$ cat config.mk
export PLATFORM = asap7
export DESIGN_NAME = fft_twiddle_mult
export DESIGN_NICKNAME = d
export VERILOG_FILES = /design/src/rtl/fft_twiddle_mult_pkg.sv /design/src/rtl/fft_twiddle_mult_cmul_round.sv /design/src/rtl/fft_twiddle_mult.sv
export SDC_FILE = /design/constraint.sdc
export NUM_CORES = 2
export LEC_CHECK = 0
export BUFFER_PORTS_ARGS = -buffer_cell BUFx4_ASAP7_75t_R
export CORE_MARGIN = 0.5
export CORE_UTILIZATION = 35
export CORNER = TC
export DETAILED_ROUTE_END_ITERATION = 10
export SYNTH_ARGS = -nofsm -noshare
export SYNTH_HDL_FRONTEND = slang
export SYNTH_SLANG_ARGS = --single-unit
export TNS_END_PERCENT = 50
$ cat constraint.sdc
# times in ps, capacitances in fF
create_clock -name clk -period 1095 [get_ports clk]
set_input_delay 219 -clock clk [delete_from_list [all_inputs] [get_ports clk]]
set_output_delay 219 -clock clk [all_outputs]
set_load 1 [all_outputs]
$ cat src/rtl/fft_twiddle_mult_pkg.sv
`default_nettype none
// ============================================================================
//  Module      : fft_twiddle_mult_pkg
//  Description : Shared constants and helpers for the FFT twiddle-multiply
//                stage. It sets the default word width and FFT size, and
//                defines the rounding constant, the saturation bounds and the
//                stage-index clamp.
//  Ports       : none (package)
//  Revision    : 1.0  initial release
// ============================================================================
package fft_twiddle_mult_pkg;

  // Default sample/twiddle width (Q1.(WIDTH-1)) and log2 of the FFT size.
  localparam int c_width_dflt  = 16;
  localparam int c_n_log2_dflt = 10;

  // Width of the stage-index field on the interface.
  localparam int c_stage_w = 4;

  // Half an LSB of the final Q1.(w-1) result, expressed at product scale.
  // Adding it before the arithmetic shift gives round-half-up.
  function automatic longint f_round_c(input int w);
    return longint'(1) << (w - 2);
  endfunction

  // Largest positive w-bit two's-complement value.
  function automatic longint f_sat_max(input int w);
    return (longint'(1) << (w - 1)) - longint'(1);
  endfunction

  // Most negative w-bit two's-complement value.
  function automatic longint f_sat_min(input int w);
    return -(longint'(1) << (w - 1));
  endfunction

  // Out-of-range stage indices map to the last stage.
  function automatic logic [c_stage_w-1:0] f_clamp_stage(
    input logic [c_stage_w-1:0] s,
    input int                   max_s
  );
    if (int'(s) > max_s) begin
      return c_stage_w'(max_s);
    end
    return s;
  endfunction

endpackage : fft_twiddle_mult_pkg
`default_nettype wire

$ cat src/rtl/fft_twiddle_mult_cmul_round.sv
`default_nettype none
// ============================================================================
//  Module      : fft_twiddle_mult_cmul_round
//  Description : Two-stage complex multiplier with rounding and saturation.
//                Stage 1 registers the four partial products. Stage 2
//                registers the add/sub result after round-half-up and a clip
//                to the WIDTH-bit signed range. A valid bit runs alongside the
//                data, and the latency is fixed at 2 cycles.
//  Ports       :
//    clk      in   clock, rising edge
//    rst      in   synchronous active-high reset
//    valid_i  in   operand qualifier
//    a_re_i   in   sample real part      (signed WIDTH)
//    a_im_i   in   sample imaginary part (signed WIDTH)
//    b_re_i   in   twiddle real part     (signed WIDTH)
//    b_im_i   in   twiddle imag part     (signed WIDTH)
//    valid_o  out  result qualifier
//    re_o     out  rounded/saturated real part      (signed WIDTH)
//    im_o     out  rounded/saturated imaginary part (signed WIDTH)
//  Revision    : 1.0  initial release
// ============================================================================
module fft_twiddle_mult_cmul_round
  import fft_twiddle_mult_pkg::*;
#(
  parameter int WIDTH = c_width_dflt
) (
  input  logic                    clk,
  input  logic                    rst,
  input  logic                    valid_i,
  input  logic signed [WIDTH-1:0] a_re_i,
  input  logic signed [WIDTH-1:0] a_im_i,
  input  logic signed [WIDTH-1:0] b_re_i,
  input  logic signed [WIDTH-1:0] b_im_i,
  output logic                    valid_o,
  output logic signed [WIDTH-1:0] re_o,
  output logic signed [WIDTH-1:0] im_o
);

  localparam int c_pw = 2 * WIDTH;   // product width
  localparam int c_sw = c_pw + 1;    // sum width, holds any ac-bd / ad+bc

  localparam logic signed [c_sw-1:0] c_round   = c_sw'(f_round_c(WIDTH));
  localparam logic signed [c_sw-1:0] c_sat_max = c_sw'(f_sat_max(WIDTH));
  localparam logic signed [c_sw-1:0] c_sat_min = c_sw'(f_sat_min(WIDTH));

  // Clip a shifted sum to the output range.
  function automatic logic signed [WIDTH-1:0] f_sat(
    input logic signed [c_sw-1:0] x
  );
    if (x > c_sat_max) begin
      return c_sat_max[WIDTH-1:0];
    end else if (x < c_sat_min) begin
      return c_sat_min[WIDTH-1:0];
    end
    return x[WIDTH-1:0];
  endfunction

  // --------------------------------------------------------------------------
  // P2: partial products
  // --------------------------------------------------------------------------
  logic signed [c_pw-1:0] ac_q;
  logic signed [c_pw-1:0] bd_q;
  logic signed [c_pw-1:0] ad_q;
  logic signed [c_pw-1:0] bc_q;
  logic                   v2_q;

  always_ff @(posedge clk) begin
    if (rst) begin
      ac_q <= '0;
      bd_q <= '0;
      ad_q <= '0;
      bc_q <= '0;
      v2_q <= 1'b0;
    end else begin
      // Widen before multiplying so the full product is kept.
      ac_q <= c_pw'(a_re_i) * c_pw'(b_re_i);
      bd_q <= c_pw'(a_im_i) * c_pw'(b_im_i);
      ad_q <= c_pw'(a_re_i) * c_pw'(b_im_i);
      bc_q <= c_pw'(a_im_i) * c_pw'(b_re_i);
      v2_q <= valid_i;
    end
  end

  // --------------------------------------------------------------------------
  // P3: add/sub, round, saturate
  // --------------------------------------------------------------------------
  logic signed [c_sw-1:0]  w_re_rnd;
  logic signed [c_sw-1:0]  w_im_rnd;
  logic signed [c_sw-1:0]  w_re_shr;
  logic signed [c_sw-1:0]  w_im_shr;
  logic signed [WIDTH-1:0] w_re_sat;
  logic signed [WIDTH-1:0] w_im_sat;

  always_comb begin
    w_re_rnd = c_sw'(ac_q) - c_sw'(bd_q) + c_round;
    w_im_rnd = c_sw'(ad_q) + c_sw'(bc_q) + c_round;
    // An arithmetic shift floors toward -inf, so with the added half-LSB
    // the result rounds half up.
    w_re_shr = w_re_rnd >>> (WIDTH - 1);
    w_im_shr = w_im_rnd >>> (WIDTH - 1);
    w_re_sat = f_sat(w_re_shr);
    w_im_sat = f_sat(w_im_shr);
  end

  always_ff @(posedge clk) begin
    if (rst) begin
      valid_o <= 1'b0;
      re_o    <= '0;
      im_o    <= '0;
    end else begin
      valid_o <= v2_q;
      re_o    <= w_re_sat;
      im_o    <= w_im_sat;
    end
  end

endmodule : fft_twiddle_mult_cmul_round
`default_nettype wire

$ cat src/rtl/fft_twiddle_mult.sv
`default_nettype none
// ============================================================================
//  Module      : fft_twiddle_mult
//  Description : Twiddle-multiply stage of a radix-2 DIT FFT.
//                - Counts butterflies within the current stage.
//                - Drives the twiddle ROM address combinationally.
//                - Registers the sample together with the returned twiddle
//                  (P1).
//                - Multiplies, rounds and saturates in the cmul_round sub-unit
//                  (P2/P3).
//                Latency is fixed at 3 cycles. There is no backpressure.
//  Ports       :
//    clk       in   clock, rising edge
//    rst       in   synchronous active-high reset
//    in_valid  in   sample qualifier
//    in_first  in   first sample of a stage (only meaningful with in_valid)
//    in_stage  in   stage index, clamped to N_LOG2-1
//    in_re     in   sample real part      (signed WIDTH)
//    in_im     in   sample imaginary part (signed WIDTH)
//    tw_addr   out  twiddle ROM address (combinational)
//    tw_re     in   twiddle cos term from the ROM
//    tw_im     in   twiddle -sin term from the ROM
//    out_valid out  result qualifier
//    out_re    out  product real part      (signed WIDTH)
//    out_im    out  product imaginary part (signed WIDTH)
//  Revision    : 1.0  initial release
// ============================================================================
module fft_twiddle_mult
  import fft_twiddle_mult_pkg::*;
#(
  parameter int WIDTH  = c_width_dflt,
  parameter int N_LOG2 = c_n_log2_dflt
) (
  input  logic                    clk,
  input  logic                    rst,
  input  logic                    in_valid,
  input  logic                    in_first,
  input  logic [c_stage_w-1:0]    in_stage,
  input  logic signed [WIDTH-1:0] in_re,
  input  logic signed [WIDTH-1:0] in_im,
  output logic [N_LOG2-1:0]       tw_addr,
  input  logic signed [WIDTH-1:0] tw_re,
  input  logic signed [WIDTH-1:0] tw_im,
  output logic                    out_valid,
  output logic signed [WIDTH-1:0] out_re,
  output logic signed [WIDTH-1:0] out_im
);

  localparam int c_jw = N_LOG2 - 1;   // butterfly counter width

  // --------------------------------------------------------------------------
  // Butterfly counter / stage control
  // --------------------------------------------------------------------------
  logic [c_stage_w-1:0] stg_q;
  logic [c_stage_w-1:0] stg_d;
  logic [c_jw-1:0]      j_q;
  logic [c_jw-1:0]      j_d;

  logic                 w_first;
  logic [c_stage_w-1:0] w_stg_eff;
  logic [c_stage_w-1:0] w_shift;
  logic [c_jw-1:0]      w_j_eff;
  logic [c_jw-1:0]      w_mask;
  logic [c_jw-1:0]      w_j_next;

  always_comb begin
    w_first = in_valid & in_first;

    // A first-of-stage sample uses the new stage and j=0 in the same cycle,
    // so the ROM address is already correct for that sample.
    w_stg_eff = w_first ? f_clamp_stage(in_stage, N_LOG2 - 1) : stg_q;
    w_j_eff   = w_first ? '0 : j_q;

    // The stage has m = 2^stg butterflies, so the count wraps at m.
    w_mask   = c_jw'((32'd1 << w_stg_eff) - 32'd1);
    w_j_next = (w_j_eff + c_jw'(1)) & w_mask;

    stg_d = stg_q;
    j_d   = j_q;
    if (in_valid) begin
      stg_d = w_stg_eff;
      j_d   = w_j_next;
    end

    // k = j * N/2^(stg+1). j < 2^stg always holds, so the shifted value fits
    // in N_LOG2-1 bits and the MSB stays zero.
    w_shift = c_stage_w'(c_jw) - w_stg_eff;
    tw_addr = {1'b0, c_jw'(w_j_eff << w_shift)};
  end

  always_ff @(posedge clk) begin
    if (rst) begin
      stg_q <= '0;
      j_q   <= '0;
    end else begin
      stg_q <= stg_d;
      j_q   <= j_d;
    end
  end

  // --------------------------------------------------------------------------
  // P1: sample + twiddle capture
  // --------------------------------------------------------------------------
  logic signed [WIDTH-1:0] a_re_q;
  logic signed [WIDTH-1:0] a_im_q;
  logic signed [WIDTH-1:0] b_re_q;
  logic signed [WIDTH-1:0] b_im_q;
  logic                    v1_q;

  always_ff @(posedge clk) begin
    if (rst) begin
      a_re_q <= '0;
      a_im_q <= '0;
      b_re_q <= '0;
      b_im_q <= '0;
      v1_q   <= 1'b0;
    end else begin
      a_re_q <= in_re;
      a_im_q <= in_im;
      b_re_q <= tw_re;
      b_im_q <= tw_im;
      v1_q   <= in_valid;
    end
  end

  // --------------------------------------------------------------------------
  // P2/P3: complex multiply, round, saturate
  // --------------------------------------------------------------------------
  fft_twiddle_mult_cmul_round #(
    .WIDTH (WIDTH)
  ) u_cmul (
    .clk     (clk),
    .rst     (rst),
    .valid_i (v1_q),
    .a_re_i  (a_re_q),
    .a_im_i  (a_im_q),
    .b_re_i  (b_re_q),
    .b_im_i  (b_im_q),
    .valid_o (out_valid),
    .re_o    (out_re),
    .im_o    (out_im)
  );

endmodule : fft_twiddle_mult
`default_nettype wire

$ cat asap7_excerpts/config.mk
# Some lines of asap7/config.mk
# The design's config.mk overrides what is set with ?=.
export DONT_USE_CELLS          = *x1p*_ASAP7* *xp*_ASAP7*
export DONT_USE_CELLS          += SDF* ICG*
export PLACE_DENSITY ?= 0.60
export MIN_ROUTING_LAYER       ?= M2
export MIN_CLK_ROUTING_LAYER   ?= M4
export MAX_ROUTING_LAYER       ?= M7
$ cat asap7_excerpts/tech.lef
# Some lines of asap7/lef/asap7_tech_1x_201209.lef
LAYER M1
  TYPE ROUTING ;
  DIRECTION VERTICAL ;
  PITCH 0.036 ;
  WIDTH 0.018 ;
END M1
LAYER M2
  TYPE ROUTING ;
  DIRECTION HORIZONTAL ;
  WIDTH 0.018 ;
  PITCH 0.045 0.036 ;
END M2
LAYER M3
  TYPE ROUTING ;
  DIRECTION VERTICAL ;
  PITCH 0.036 ;
  WIDTH 0.018 ;
END M3
LAYER M4
  TYPE ROUTING ;
  DIRECTION HORIZONTAL ;
  PITCH 0.048 ;
  WIDTH 0.024 ;
END M4
LAYER M5
  TYPE ROUTING ;
  DIRECTION VERTICAL ;
  PITCH 0.048 ;
  WIDTH 0.024 ;
END M5
LAYER M6
  TYPE ROUTING ;
  DIRECTION HORIZONTAL ;
  PITCH 0.064 ;
  WIDTH 0.032 ;
END M6
LAYER M7
  TYPE ROUTING ;
  DIRECTION VERTICAL ;
  PITCH 0.064 ;
  WIDTH 0.032 ;
  TYPE ROUTING ;
  DIRECTION VERTICAL ;
END M7
# Some lines of asap7/lef/asap7sc7p5t_28_R_1x_220121a.lef
SITE asap7sc7p5t
  CLASS CORE ;
  SIZE 0.054 BY 0.270 ;
END asap7sc7p5t
$ cat asap7_excerpts/setRC.tcl
# Some lines of asap7/setRC.tcl
# kohm/um and fF/um, for estimates until the routed wires are extracted.
set_layer_rc -layer M2 -resistance 4.62311E-02 -capacitance 1.84542E-01
set_layer_rc -layer M3 -resistance 3.63251E-02 -capacitance 1.53955E-01
set_layer_rc -layer M4 -resistance 2.03083E-02 -capacitance 1.89434E-01
set_layer_rc -layer M5 -resistance 1.93005E-02 -capacitance 1.71593E-01
set_layer_rc -layer M6 -resistance 1.18619E-02 -capacitance 1.76146E-01
set_layer_rc -layer M7 -resistance 1.25311E-02 -capacitance 1.47030E-01
set_wire_rc -signal -resistance 3.23151E-02 -capacitance 1.73323E-01
set_wire_rc -clock -resistance 5.13971E-02 -capacitance 1.44549E-01
$ cat asap7_excerpts/cells.lib
/* An excerpt, not the whole library; the values are those that the flow read. Cells: for some kinds
   of gate, the type with the most instances after synthesis. Some cells of the worst setup path
   after synthesis are included. Some of that path's arcs have their delay table, with only the
   index points near the path's slews and loads. Of an arc's conditions, only those that set its
   delay on the path are kept. The other tables are samples, cut to their first index points. All
   files have the units and conditions of the first. Other cells, attributes and tables are omitted.
   */
/* asap7/lib/NLDM/asap7sc7p5t_INVBUF_RVT_TT_nldm_220122.lib.gz */
library (asap7sc7p5t_INVBUF_RVT_TT_nldm_211120) {
  delay_model : table_lookup;
  capacitive_load_unit (1,ff);
  leakage_power_unit : "1pW";
  time_unit : "1ps";
  voltage_unit : "1V";
  nom_temperature : 25;
  nom_voltage : 0.7;
  operating_conditions (PVT_0P7V_25C) {
    process : 1;
    temperature : 25;
    voltage : 0.7;
  }
  cell (INVx1_ASAP7_75t_R) {
    area : 0.04374;
    leakage_power () {
      value : 51.1588;
    }
    pin (Y) {
      direction : output;
      function : "!A";
      max_capacitance : 46.08;
    }
    pin (A) {
      direction : input;
      capacitance : 0.619928;
    }
  }
}
/* asap7/lib/NLDM/asap7sc7p5t_OA_RVT_TT_nldm_211120.lib.gz */
library (asap7sc7p5t_OA_RVT_TT_nldm_211120) {
  lu_table_template (delay_template_7x7_x1) {
    variable_1 : input_net_transition;
    variable_2 : total_output_net_capacitance;
  }
  cell (OA222x2_ASAP7_75t_R) {
    area : 0.17496;
    pin (Y) {
      direction : output;
      function : "(A1 * B1 * C1) + (A1 * B1 * C2) + (A1 * B2 * C1) + (A1 * B2 * C2) + (A2 * B1 * C1) + (A2 * B1 * C2) + (A2 * B2 * C1) + (A2 * B2 * C2)";
      max_capacitance : 92.16;
      timing () {
        related_pin : "C1";
        timing_sense : positive_unate;
        timing_type : combinational;
        when : "(A1 * A2 * !B1 * B2 * !C2)";
        cell_fall (delay_template_7x7_x1) {
          index_1 ("10, 20, 40");
          index_2 ("1.44, 2.88");
          values ( \
            "33.0382, 36.9741", \
            "36.1426, 40.0739", \
            "42.9467, 46.8493" \
          );
        }
      }
    }
    pin (A1) {
      direction : input;
      capacitance : 0.589071;
    }
    pin (A2) {
      direction : input;
      capacitance : 0.54543;
    }
    pin (B1) {
      direction : input;
      capacitance : 0.544597;
    }
    pin (B2) {
      direction : input;
      capacitance : 0.498912;
    }
    pin (C1) {
      direction : input;
      capacitance : 0.548482;
    }
    pin (C2) {
      direction : input;
      capacitance : 0.515187;
    }
  }
}
/* asap7/lib/NLDM/asap7sc7p5t_SIMPLE_RVT_TT_nldm_211120.lib.gz */
library (asap7sc7p5t_SIMPLE_RVT_TT_nldm_211120) {
  lu_table_template (delay_template_7x7_x1) {
    variable_1 : input_net_transition;
    variable_2 : total_output_net_capacitance;
  }
  power_lut_template (power_template_7x7_x1) {
    variable_1 : input_transition_time;
    variable_2 : total_output_net_capacitance;
  }
  cell (AND2x2_ASAP7_75t_R) {
    area : 0.08748;
    pin (Y) {
      direction : output;
      function : "(A * B)";
      max_capacitance : 92.16;
      timing () {
        related_pin : "B";
        timing_sense : positive_unate;
        timing_type : combinational;
        cell_rise (delay_template_7x7_x1) {
          index_1 ("5, 10");
          index_2 ("1.44, 2.88, 5.76");
          values ( \
            "19.3874, 22.9997, 29.2926", \
            "21.042, 24.6474, 30.9179" \
          );
        }
      }
    }
    pin (A) {
      direction : input;
      capacitance : 0.483326;
    }
    pin (B) {
      direction : input;
      capacitance : 0.526322;
    }
  }
  cell (FAx1_ASAP7_75t_R) {
    area : 0.20412;
    leakage_power () {
      value : 212.189;
    }
    pin (CON) {
      direction : output;
      function : "(!A * !B) + (!A * !CI) + (!B * !CI)";
      max_capacitance : 46.08;
      internal_power () {
        related_pin : "CI";
        when : "(!A * B)";
        rise_power (power_template_7x7_x1) {
          index_1 ("5, 10, 20");
          index_2 ("0.72, 1.44, 2.88");
          values ( \
            "0.210659, 0.211477, 0.212252", \
            "0.209169, 0.209889, 0.210842", \
            "0.204622, 0.206806, 0.208157" \
          );
        }
      }
    }
    pin (SN) {
      direction : output;
      function : "(A * B * !CI) + (A * !B * CI) + (!A * B * CI) + (!A * !B * !CI)";
      max_capacitance : 46.08;
      timing () {
        related_pin : "CI";
        timing_sense : non_unate;
        timing_type : combinational;
        cell_rise (delay_template_7x7_x1) {
          index_1 ("20, 40");
          index_2 ("1.44, 2.88, 5.76");
          values ( \
            "51.8091, 77.2825, 128.524", \
            "57.8318, 83.7153, 134.337" \
          );
        }
      }
    }
    pin (A) {
      direction : input;
      capacitance : 1.82696;
    }
    pin (B) {
      direction : input;
      capacitance : 1.99671;
    }
    pin (CI) {
      direction : input;
      capacitance : 1.49446;
    }
  }
  cell (NOR2x1_ASAP7_75t_R) {
    area : 0.08748;
    leakage_power () {
      value : 82.0628;
    }
    pin (Y) {
      direction : output;
      function : "(!A * !B)";
      max_capacitance : 46.08;
      timing () {
        related_pin : "A";
        timing_sense : negative_unate;
        timing_type : combinational;
        cell_fall (delay_template_7x7_x1) {
          index_1 ("40, 80, 160");
          index_2 ("0.72, 1.44, 2.88, 5.76");
          values ( \
            "18.1092, 21.9899, 28.065, 37.7846", \
            "24.4864, 29.4085, 37.7984, 50.833", \
            "33.0952, 39.8485, 51.2644, 69.1063" \
          );
        }
      }
    }
    pin (A) {
      direction : input;
      capacitance : 1.00136;
    }
    pin (B) {
      direction : input;
      capacitance : 1.01718;
    }
  }
  cell (XOR2x2_ASAP7_75t_R) {
    area : 0.16038;
    pin (Y) {
      direction : output;
      function : "(A * !B) + (!A * B)";
      max_capacitance : 92.16;
      timing () {
        related_pin : "A";
        timing_sense : positive_unate;
        timing_type : combinational;
        when : "!B";
        cell_fall (delay_template_7x7_x1) {
          index_1 ("5, 10, 20, 40");
          index_2 ("1.44, 2.88, 5.76");
          values ( \
            "26.1759, 29.8043, 35.7132", \
            "27.5639, 31.1877, 37.0978", \
            "30.7629, 34.3756, 40.287", \
            "37.2892, 40.904, 46.8308" \
          );
        }
      }
    }
    pin (A) {
      direction : input;
      capacitance : 0.920837;
    }
    pin (B) {
      direction : input;
      capacitance : 0.972031;
    }
  }
}
== Word-level counts from Yosys, hierarchy flattened ==
Cells that the tools add are included.
Word-level totals
  flip-flop bits (word level): 240
  input bits: 72
  output and inout bits: 43
  word-level logic and storage cells: 50
Cells by class
  add/sub/neg operators: 7
  $mul: 4
  order comparisons: 5
  shift operators: 2
  mux-type cells: 15
  bitwise logic cells: 2
Operators with widths (number)
  16-bit by 16-bit multiplier with 32-bit output: 4
  16-bit 2-to-1 mux: 6
  33-bit by 16-bit adder with 33-bit output (second input constant): 2
  18-bit by 16-bit greater-than comparator with 1-bit output (second input constant): 2
  18-bit by 16-bit less-than comparator with 1-bit output (second input constant): 2
  32-bit by 32-bit adder with 33-bit output: 1
  32-bit by 32-bit subtractor with 33-bit output: 1
  4-bit 2-to-1 mux: 3
  9-bit by 1-bit adder with 9-bit output (second input constant): 1
  9-bit bitwise AND: 1
  9-bit 2-to-1 mux: 1
  1-bit by 4-bit << shifter with 9-bit output (first input constant): 1
  9-bit by 4-bit << shifter with 9-bit output: 1
  9-bit by 1-bit subtractor with 9-bit output (second input constant): 1
  1-bit 2-to-1 mux: 5
  4-bit greater-than comparator (second input constant): 1
  4-bit subtractor (first input constant): 1
  1-bit bitwise AND: 1

== Depth between registers and ports, before layout ==
  depth in word-level cells: 7
  gate-level depth with buffers: 34
  gate-level depth less buffers: 29

== Hierarchy ==
A second synthesis with hierarchy kept.
Unflattened totals
  cells, all modules: 6626
  area, all modules: 733.505 um^2
By module, submodules not included
  fft_twiddle_mult_cmul_round: times used 1, cells each 6254, area each 685.902 um^2, sequential area each 47.239 um^2
  fft_twiddle_mult: times used 1, cells each 372, area each 47.604 um^2, sequential area each 22.745 um^2

== Worst setup path after synthesis ==
No wires, ideal clock.
  path type: register to register
  from: register a_re_q[2]
  to: register u_cmul.ad_q[29]
  library setup time: 17.1 ps
  arrival time: 1037.7 ps
  required time: 1077.8 ps
  path slack: 40.1 ps
  stages on the path, launching flop included: 31
  buffers on the path: 4
  period minus slack after synthesis: 1054.9 ps
  cells stage by stage: DFFHQNx1 -> BUFx2 -> BUFx2 -> BUFx2 -> BUFx2 -> NOR2x1 -> FAx1 -> XNOR2x2 -> XOR2x2 -> FAx1 -> INVx1 -> FAx1 -> MAJx2 -> INVx1 -> MAJx2 -> FAx1 -> INVx1 -> FAx1 -> MAJx2 -> OA21x2 -> OA21x2 -> OR3x1 -> OA211x2 -> OA222x2 -> AO21x1 -> OAI21x1 -> AOI21x1 -> OA21x2 -> MAJx2 -> XOR2x2 -> AND2x2
Between the ends
  cells in the longest elaborated chain, start to end: 1
Ends and longest elaborated chain
  start, declared: RTL line fft_twiddle_mult.sv:104  | logic signed [WIDTH-1:0] a_re_q;
  start signal, assigned: RTL line fft_twiddle_mult.sv:118  | a_re_q <= in_re;
  16-bit by 16-bit multiplier with 32-bit output: RTL line fft_twiddle_mult_cmul_round.sv:78  | ad_q <= c_pw'(a_re_i) * c_pw'(b_im_i);
  end signal, assigned: RTL line fft_twiddle_mult_cmul_round.sv:78
  end, declared: RTL line fft_twiddle_mult_cmul_round.sv:63  | logic signed [c_pw-1:0] ad_q;
Every way passes these cells.
A chain may end at the register's enable or synchronous reset.

== Worst setup path after layout ==
  from: register a_re_q[4]
  to: register u_cmul.ad_q[29]
Same word-level chain as after synthesis.

== Use of the excerpt's cells after synthesis ==
Cells by type
  INVx1: number 1598, area 69.897 um^2
  NOR2x1: number 1018, area 89.055 um^2
  FAx1: number 926, area 189.015 um^2
  AND2x2: number 359, area 31.405 um^2
  XOR2x2: number 251, area 40.255 um^2
  OA222x2: number 5, area 0.875 um^2
  other types (44): number 2389, area 305.349 um^2
  total: number 6546, area 725.851 um^2

== Slew, load and delay along the worst setup path after synthesis ==
No wires, ideal clock.
Launch
  path type: register to register
  launch clock arrival: 0.0 ps
Arcs
  DFFHQNx1: arc CLK -> QN, edges rise -> rise, slew at the input 0.0 ps, fanout 1, load capacitance 0.53 fF, arc delay 43.9 ps, arrival at the output 43.9 ps
  BUFx2: arc A -> Y, edges rise -> rise, slew at the input 16.1 ps, fanout 5, load capacitance 4.44 fF, arc delay 27.5 ps, arrival at the output 71.4 ps
  BUFx2: arc A -> Y, edges rise -> rise, slew at the input 23.4 ps, fanout 10, load capacitance 7.86 fF, arc delay 36.7 ps, arrival at the output 108.1 ps
  BUFx2: arc A -> Y, edges rise -> rise, slew at the input 38.1 ps, fanout 10, load capacitance 7.42 fF, arc delay 39.9 ps, arrival at the output 148.0 ps
  BUFx2: arc A -> Y, edges rise -> rise, slew at the input 36.5 ps, fanout 10, load capacitance 9.96 fF, arc delay 44.5 ps, arrival at the output 192.6 ps
  NOR2x1: arc A -> Y, edges rise -> fall, slew at the input 47.3 ps, fanout 1, load capacitance 1.49 fF, arc delay 23.6 ps, arrival at the output 216.2 ps
  FAx1: arc CI -> SN, edges fall -> rise, slew at the input 24.1 ps, fanout 3, load capacitance 2.06 fF, arc delay 64.0 ps, arrival at the output 280.2 ps
  XNOR2x2: arc A -> Y, edges rise -> fall, slew at the input 69.8 ps, fanout 2, load capacitance 1.92 fF, arc delay 49.3 ps, arrival at the output 329.4 ps
  XOR2x2: arc A -> Y, edges fall -> fall, slew at the input 14.2 ps, fanout 1, load capacitance 1.83 fF, arc delay 29.9 ps, arrival at the output 359.3 ps
  FAx1: arc A -> CON, edges fall -> rise, slew at the input 13.2 ps, fanout 2, load capacitance 1.59 fF, arc delay 28.9 ps, arrival at the output 388.2 ps
  FAx1: arc CON -> SN, edges rise -> fall, slew at the input 48.0 ps, fanout 1, load capacitance 0.62 fF, arc delay 18.7 ps, arrival at the output 406.9 ps
  INVx1: arc A -> Y, edges fall -> rise, slew at the input 25.1 ps, fanout 1, load capacitance 1.82 fF, arc delay 18.3 ps, arrival at the output 425.2 ps
  [8 not listed]
  OA21x2: arc A2 -> Y, edges fall -> fall, slew at the input 10.1 ps, fanout 2, load capacitance 1.55 fF, arc delay 25.4 ps, arrival at the output 727.7 ps
  OA21x2: arc A2 -> Y, edges fall -> fall, slew at the input 11.7 ps, fanout 2, load capacitance 1.51 fF, arc delay 25.8 ps, arrival at the output 753.5 ps
  OR3x1: arc C -> Y, edges fall -> fall, slew at the input 11.6 ps, fanout 2, load capacitance 0.94 fF, arc delay 30.5 ps, arrival at the output 784.0 ps
  OA211x2: arc C -> Y, edges fall -> fall, slew at the input 13.4 ps, fanout 3, load capacitance 1.60 fF, arc delay 40.3 ps, arrival at the output 824.2 ps
  OA222x2: arc C1 -> Y, edges fall -> fall, slew at the input 16.1 ps, fanout 1, load capacitance 0.57 fF, arc delay 32.6 ps, arrival at the output 856.8 ps
  AO21x1: arc B -> Y, edges fall -> fall, slew at the input 11.3 ps, fanout 4, load capacitance 3.86 fF, arc delay 34.0 ps, arrival at the output 890.8 ps
  OAI21x1: arc A1 -> Y, edges fall -> rise, slew at the input 31.1 ps, fanout 2, load capacitance 1.62 fF, arc delay 21.9 ps, arrival at the output 912.7 ps
  AOI21x1: arc A1 -> Y, edges rise -> fall, slew at the input 26.5 ps, fanout 3, load capacitance 1.90 fF, arc delay 17.9 ps, arrival at the output 930.5 ps
  OA21x2: arc A1 -> Y, edges fall -> fall, slew at the input 21.0 ps, fanout 2, load capacitance 1.51 fF, arc delay 28.0 ps, arrival at the output 958.6 ps
  MAJx2: arc C -> Y, edges fall -> fall, slew at the input 11.6 ps, fanout 1, load capacitance 0.96 fF, arc delay 28.0 ps, arrival at the output 986.6 ps
  XOR2x2: arc B -> Y, edges fall -> rise, slew at the input 12.4 ps, fanout 1, load capacitance 0.53 fF, arc delay 32.7 ps, arrival at the output 1019.3 ps
  AND2x2: arc B -> Y, edges rise -> rise, slew at the input 8.9 ps, fanout 1, load capacitance 0.56 fF, arc delay 18.5 ps, arrival at the output 1037.7 ps
At the end point
  arrival time: 1037.7 ps
  required time: 1077.9 ps
  path slack: 40.1 ps

==> metrics.txt <==
outcome completed; portion of the post-synthesis area used by sequential elements 0.09642; number of standard cells after synthesis 6,546; number of DRC violations after detailed routing 0; count of hold buffers inserted by post-cts repair 0; total design power 3.301 mW; Slowest Stage Delay on Critical Path 97 ps; final setup TNS 0 ps; complex-gate fraction of the synthesized area 0.08714; insertion delay to the later sink of the worst-skew pair 82 ps; width of the chip 46.54 um; maximum clock frequency 966.8 MHz; final weighted congestion in routability-driven placement 0.5963; number of buffers added by the clock tree synthesis step 18; leakage power 628.4 nW; core region area 2062 um^2; overall routed net length 16.08 mm; reported net switching power 1.470 mW; minimum clock period after layout 1034 ps; Die Area 2166 um^2; final count of hold timing violations 0; proportion of register bits with asynchronous set or reset after synthesis 0; power density relative to cell area 4393 nW/um^2; flip-flop and latch count after synthesis 240; setup clock skew after layout 8.095 ps; ys flop type DFFHQNx1_ASAP7_75t_R; final number of max-transition violations 0; average size of a mapped cell 0.1109 um^2; # port buffers 113; top cells by instance count after synthesis INVx1_ASAP7_75t_R, NOR2x1_ASAP7_75t_R, FAx1_ASAP7_75t_R; clock sink count 240; dominant cell by count in the synthesized netlist INVx1_ASAP7_75t_R; CTS Root Buffer Type BUFx16f_ASAP7_75t_R; RSZ-0062 raised after global routing no; via count of the first global-routing pass 46.93k; Total Routing Usage GR 0.09159; relative contribution of sequential cells to total power 0.142; Detailed Route Iter0 Violations 944; Die Height 46.54 um; Post-CTS Setup Bufs 0; global-route wire length before repair 25.44 mm; clock group share of total power 0.098; Antenna Cells 0; highest-delay cell along the critical path DFFHQNx2_ASAP7_75t_R; clock transition at the register clock pins on the worst setup and hold paths after CTS 14 ps; kind of capture point of the worst setup path flip-flop; pin count of the biggest net entering global routing 70; count of cells resized by post-cts repair 0; total setup violations reported at the end of the flow 0; Unique masters post-synth 50; Fill cells 10.04k; adder-cell share of the synthesized area 0.2929; library cell appearing most often on the critical path FAx1_ASAP7_75t_R; Yosys top cell area share 0.2604; switching portion of total power 0.4453; combinational family with the most area after synthesis adder cells; M3 global-route usage 0.1875; Antenna Violating Nets Remaining 0; WP data arrival 1100 ps; CTS tree done; final routed wire length divided by cell count 2.321 um; VDD IR-drop max 1.990 mV; parity-gate share of the synthesized area counting xor and xnor cells 0.1411; type of the most critical hold path flip-flop to flip-flop; total via count in the routed design 48.29k; cell internal pwr 1.830 mW; Syn-to-layout area delta 3.517%; footprint of the multi-input gates 561.0 um^2; top area cells in the synthesized netlist FAx1_ASAP7_75t_R, NOR2x1_ASAP7_75t_R, DFFHQNx1_ASAP7_75t_R; count of boundary I/O pins 115; HPWL after DPL 13.59 mm; total global routing overflow 0; H-tree depth reported by CTS 1; logic gate share of total power 0.760; period utilisation layout 0.9446; M4 demand-to-capacity share in global routing 0.01915; dominant cell type by area after synthesis FAx1_ASAP7_75t_R; area occupied by registers 70.64 um^2; measured slew at the worst slew-check pin 252.6 ps; number of maximum-capacitance violations 0; DR vias/cell 6.972; simple-gate share of the synthesized area 0.2518; initial core utilization 0.3519; Synthesized Nets 7,544; Bufs on Longest Clock Path 3; M2 Usage GRT 0.2299; synthesis warning total 1; critical path fanouts, max 15; critical path startpoint category flip-flop; share of layout cells above drive strength 1 0.3168; number of search-and-repair iterations in the first detailed-routing pass 6; number of nets in the layout 7,491; required arrival time at the worst endpoint 1161 ps; FP Rows 168; global routing's busiest layer M2; worst slew slack as a fraction of its limit 0.2106; critical path class flip-flop to flip-flop; Cell Area, Synth 725.9 um^2
==> placed cells by master, fill, tap and decap left out, types with 117 or more instances in the layout <==
cell,n
OA21x2_ASAP7_75t_R,192
BUFx3_ASAP7_75t_R,122
DFFHQNx1_ASAP7_75t_R,195
AO21x1_ASAP7_75t_R,135
XOR2x2_ASAP7_75t_R,251
INVx1_ASAP7_75t_R,1597
NAND2x1_ASAP7_75t_R,117
XNOR2x2_ASAP7_75t_R,382
AND2x2_ASAP7_75t_R,359
MAJx2_ASAP7_75t_R,180
FAx1_ASAP7_75t_R,926
OR2x2_ASAP7_75t_R,251
OR3x1_ASAP7_75t_R,137
NOR2x1_ASAP7_75t_R,1018
==> registers in the layout, indices dropped and copies added (netlist names) <==
signal          cells
b_re_q             16
u_cmul.ad_q        32
u_cmul.v2_q         1
u_cmul.re_o        16
j_q                 9
u_cmul.valid_o      1
b_im_q             16
u_cmul.ac_q        32
stg_q               4
u_cmul.bd_q        32
a_re_q             16
u_cmul.bc_q        32
v1_q                1
a_im_q             16
u_cmul.im_o        16
==> per-layer routing <==
layer / up-vias / wire (um)
M6: 0 / 0
M4: 105 / 1657
M7: - / 0
M5: 2 / 191
M1: 17114 / -
M2: 28309 / 6203
M3: 2756 / 8026
==> kinds of logic (layout without fill, tap and decap cells) <==
group	count (synthesis)	count (layout)
adder cells (fa/ha/maj)	1106	1106
flip-flops	240	240
AO/OA/AOI/OAI	569	569
XOR/XNOR	638	638
AND/OR/NAND/NOR	2056	2056
other	1	1
buffers and inverters	1936	1895
==> worst paths after layout <==
check,from,to,slack (ps),cells past startpoint
min,v1_q,u_cmul.v2_q,47,1
max reg2reg,a_re_q[4],u_cmul.ad_q[29],61,26
min reg2reg,v1_q,u_cmul.v2_q,47,1
max,a_re_q[4],u_cmul.ad_q[29],61,26
==> through the flow <==
stage               worst slack, ps  area (um^2)  utilization  cells  hold slack, ps
floorplan                     40.14        725.9            -   6546           48.86
global placement              58.77        740.5       0.3591   6894           49.35
detailed placement            59.88        740.5       0.3591   6894           49.64
CTS                           61.20        751.4       0.3643   6926           39.70
global route                  30.34        751.4       0.3643   6926           47.42
finish                        60.65        751.4       0.3643   6926           46.82
==> worst max-delay path: cells and delay by family (launching register included) <==
kind	cells	cell delay, ps
buffers and inverters	3	52
and+or+nand+nor	3	86
xor gates and xnor gates	3	116
AOI/OAI and AO/OA	8	246
DFF	1	97
adders and majority gates	9	412
==> power groups by stage <==
stage                     sequential (mW)  clock (mW)  combinational, mW
after detailed placement            0.480           0               2.52
after global placement              0.480           0               2.50
after global routing                0.475       0.336               2.64
after floorplan                     0.447           0               2.24
final                               0.470       0.322               2.51
after CTS                           0.472       0.327               2.52
==> final cells by class <==
class / count / share of cell area
Clock buffer: 28 / 0.01364
Clock inverter: 4 / 0.0007956
Inverter: 1599 / 0.09316
Multi-Input combinational cell: 4369 / 0.7467
Sequential cell: 240 / 0.09401
Tap cell: 421 / 0.01634
Tie cell: 1 / 0.00005821
Timing Repair Buffer: 264 / 0.03534
Note: power is estimated with default switching activity, not from simulation.
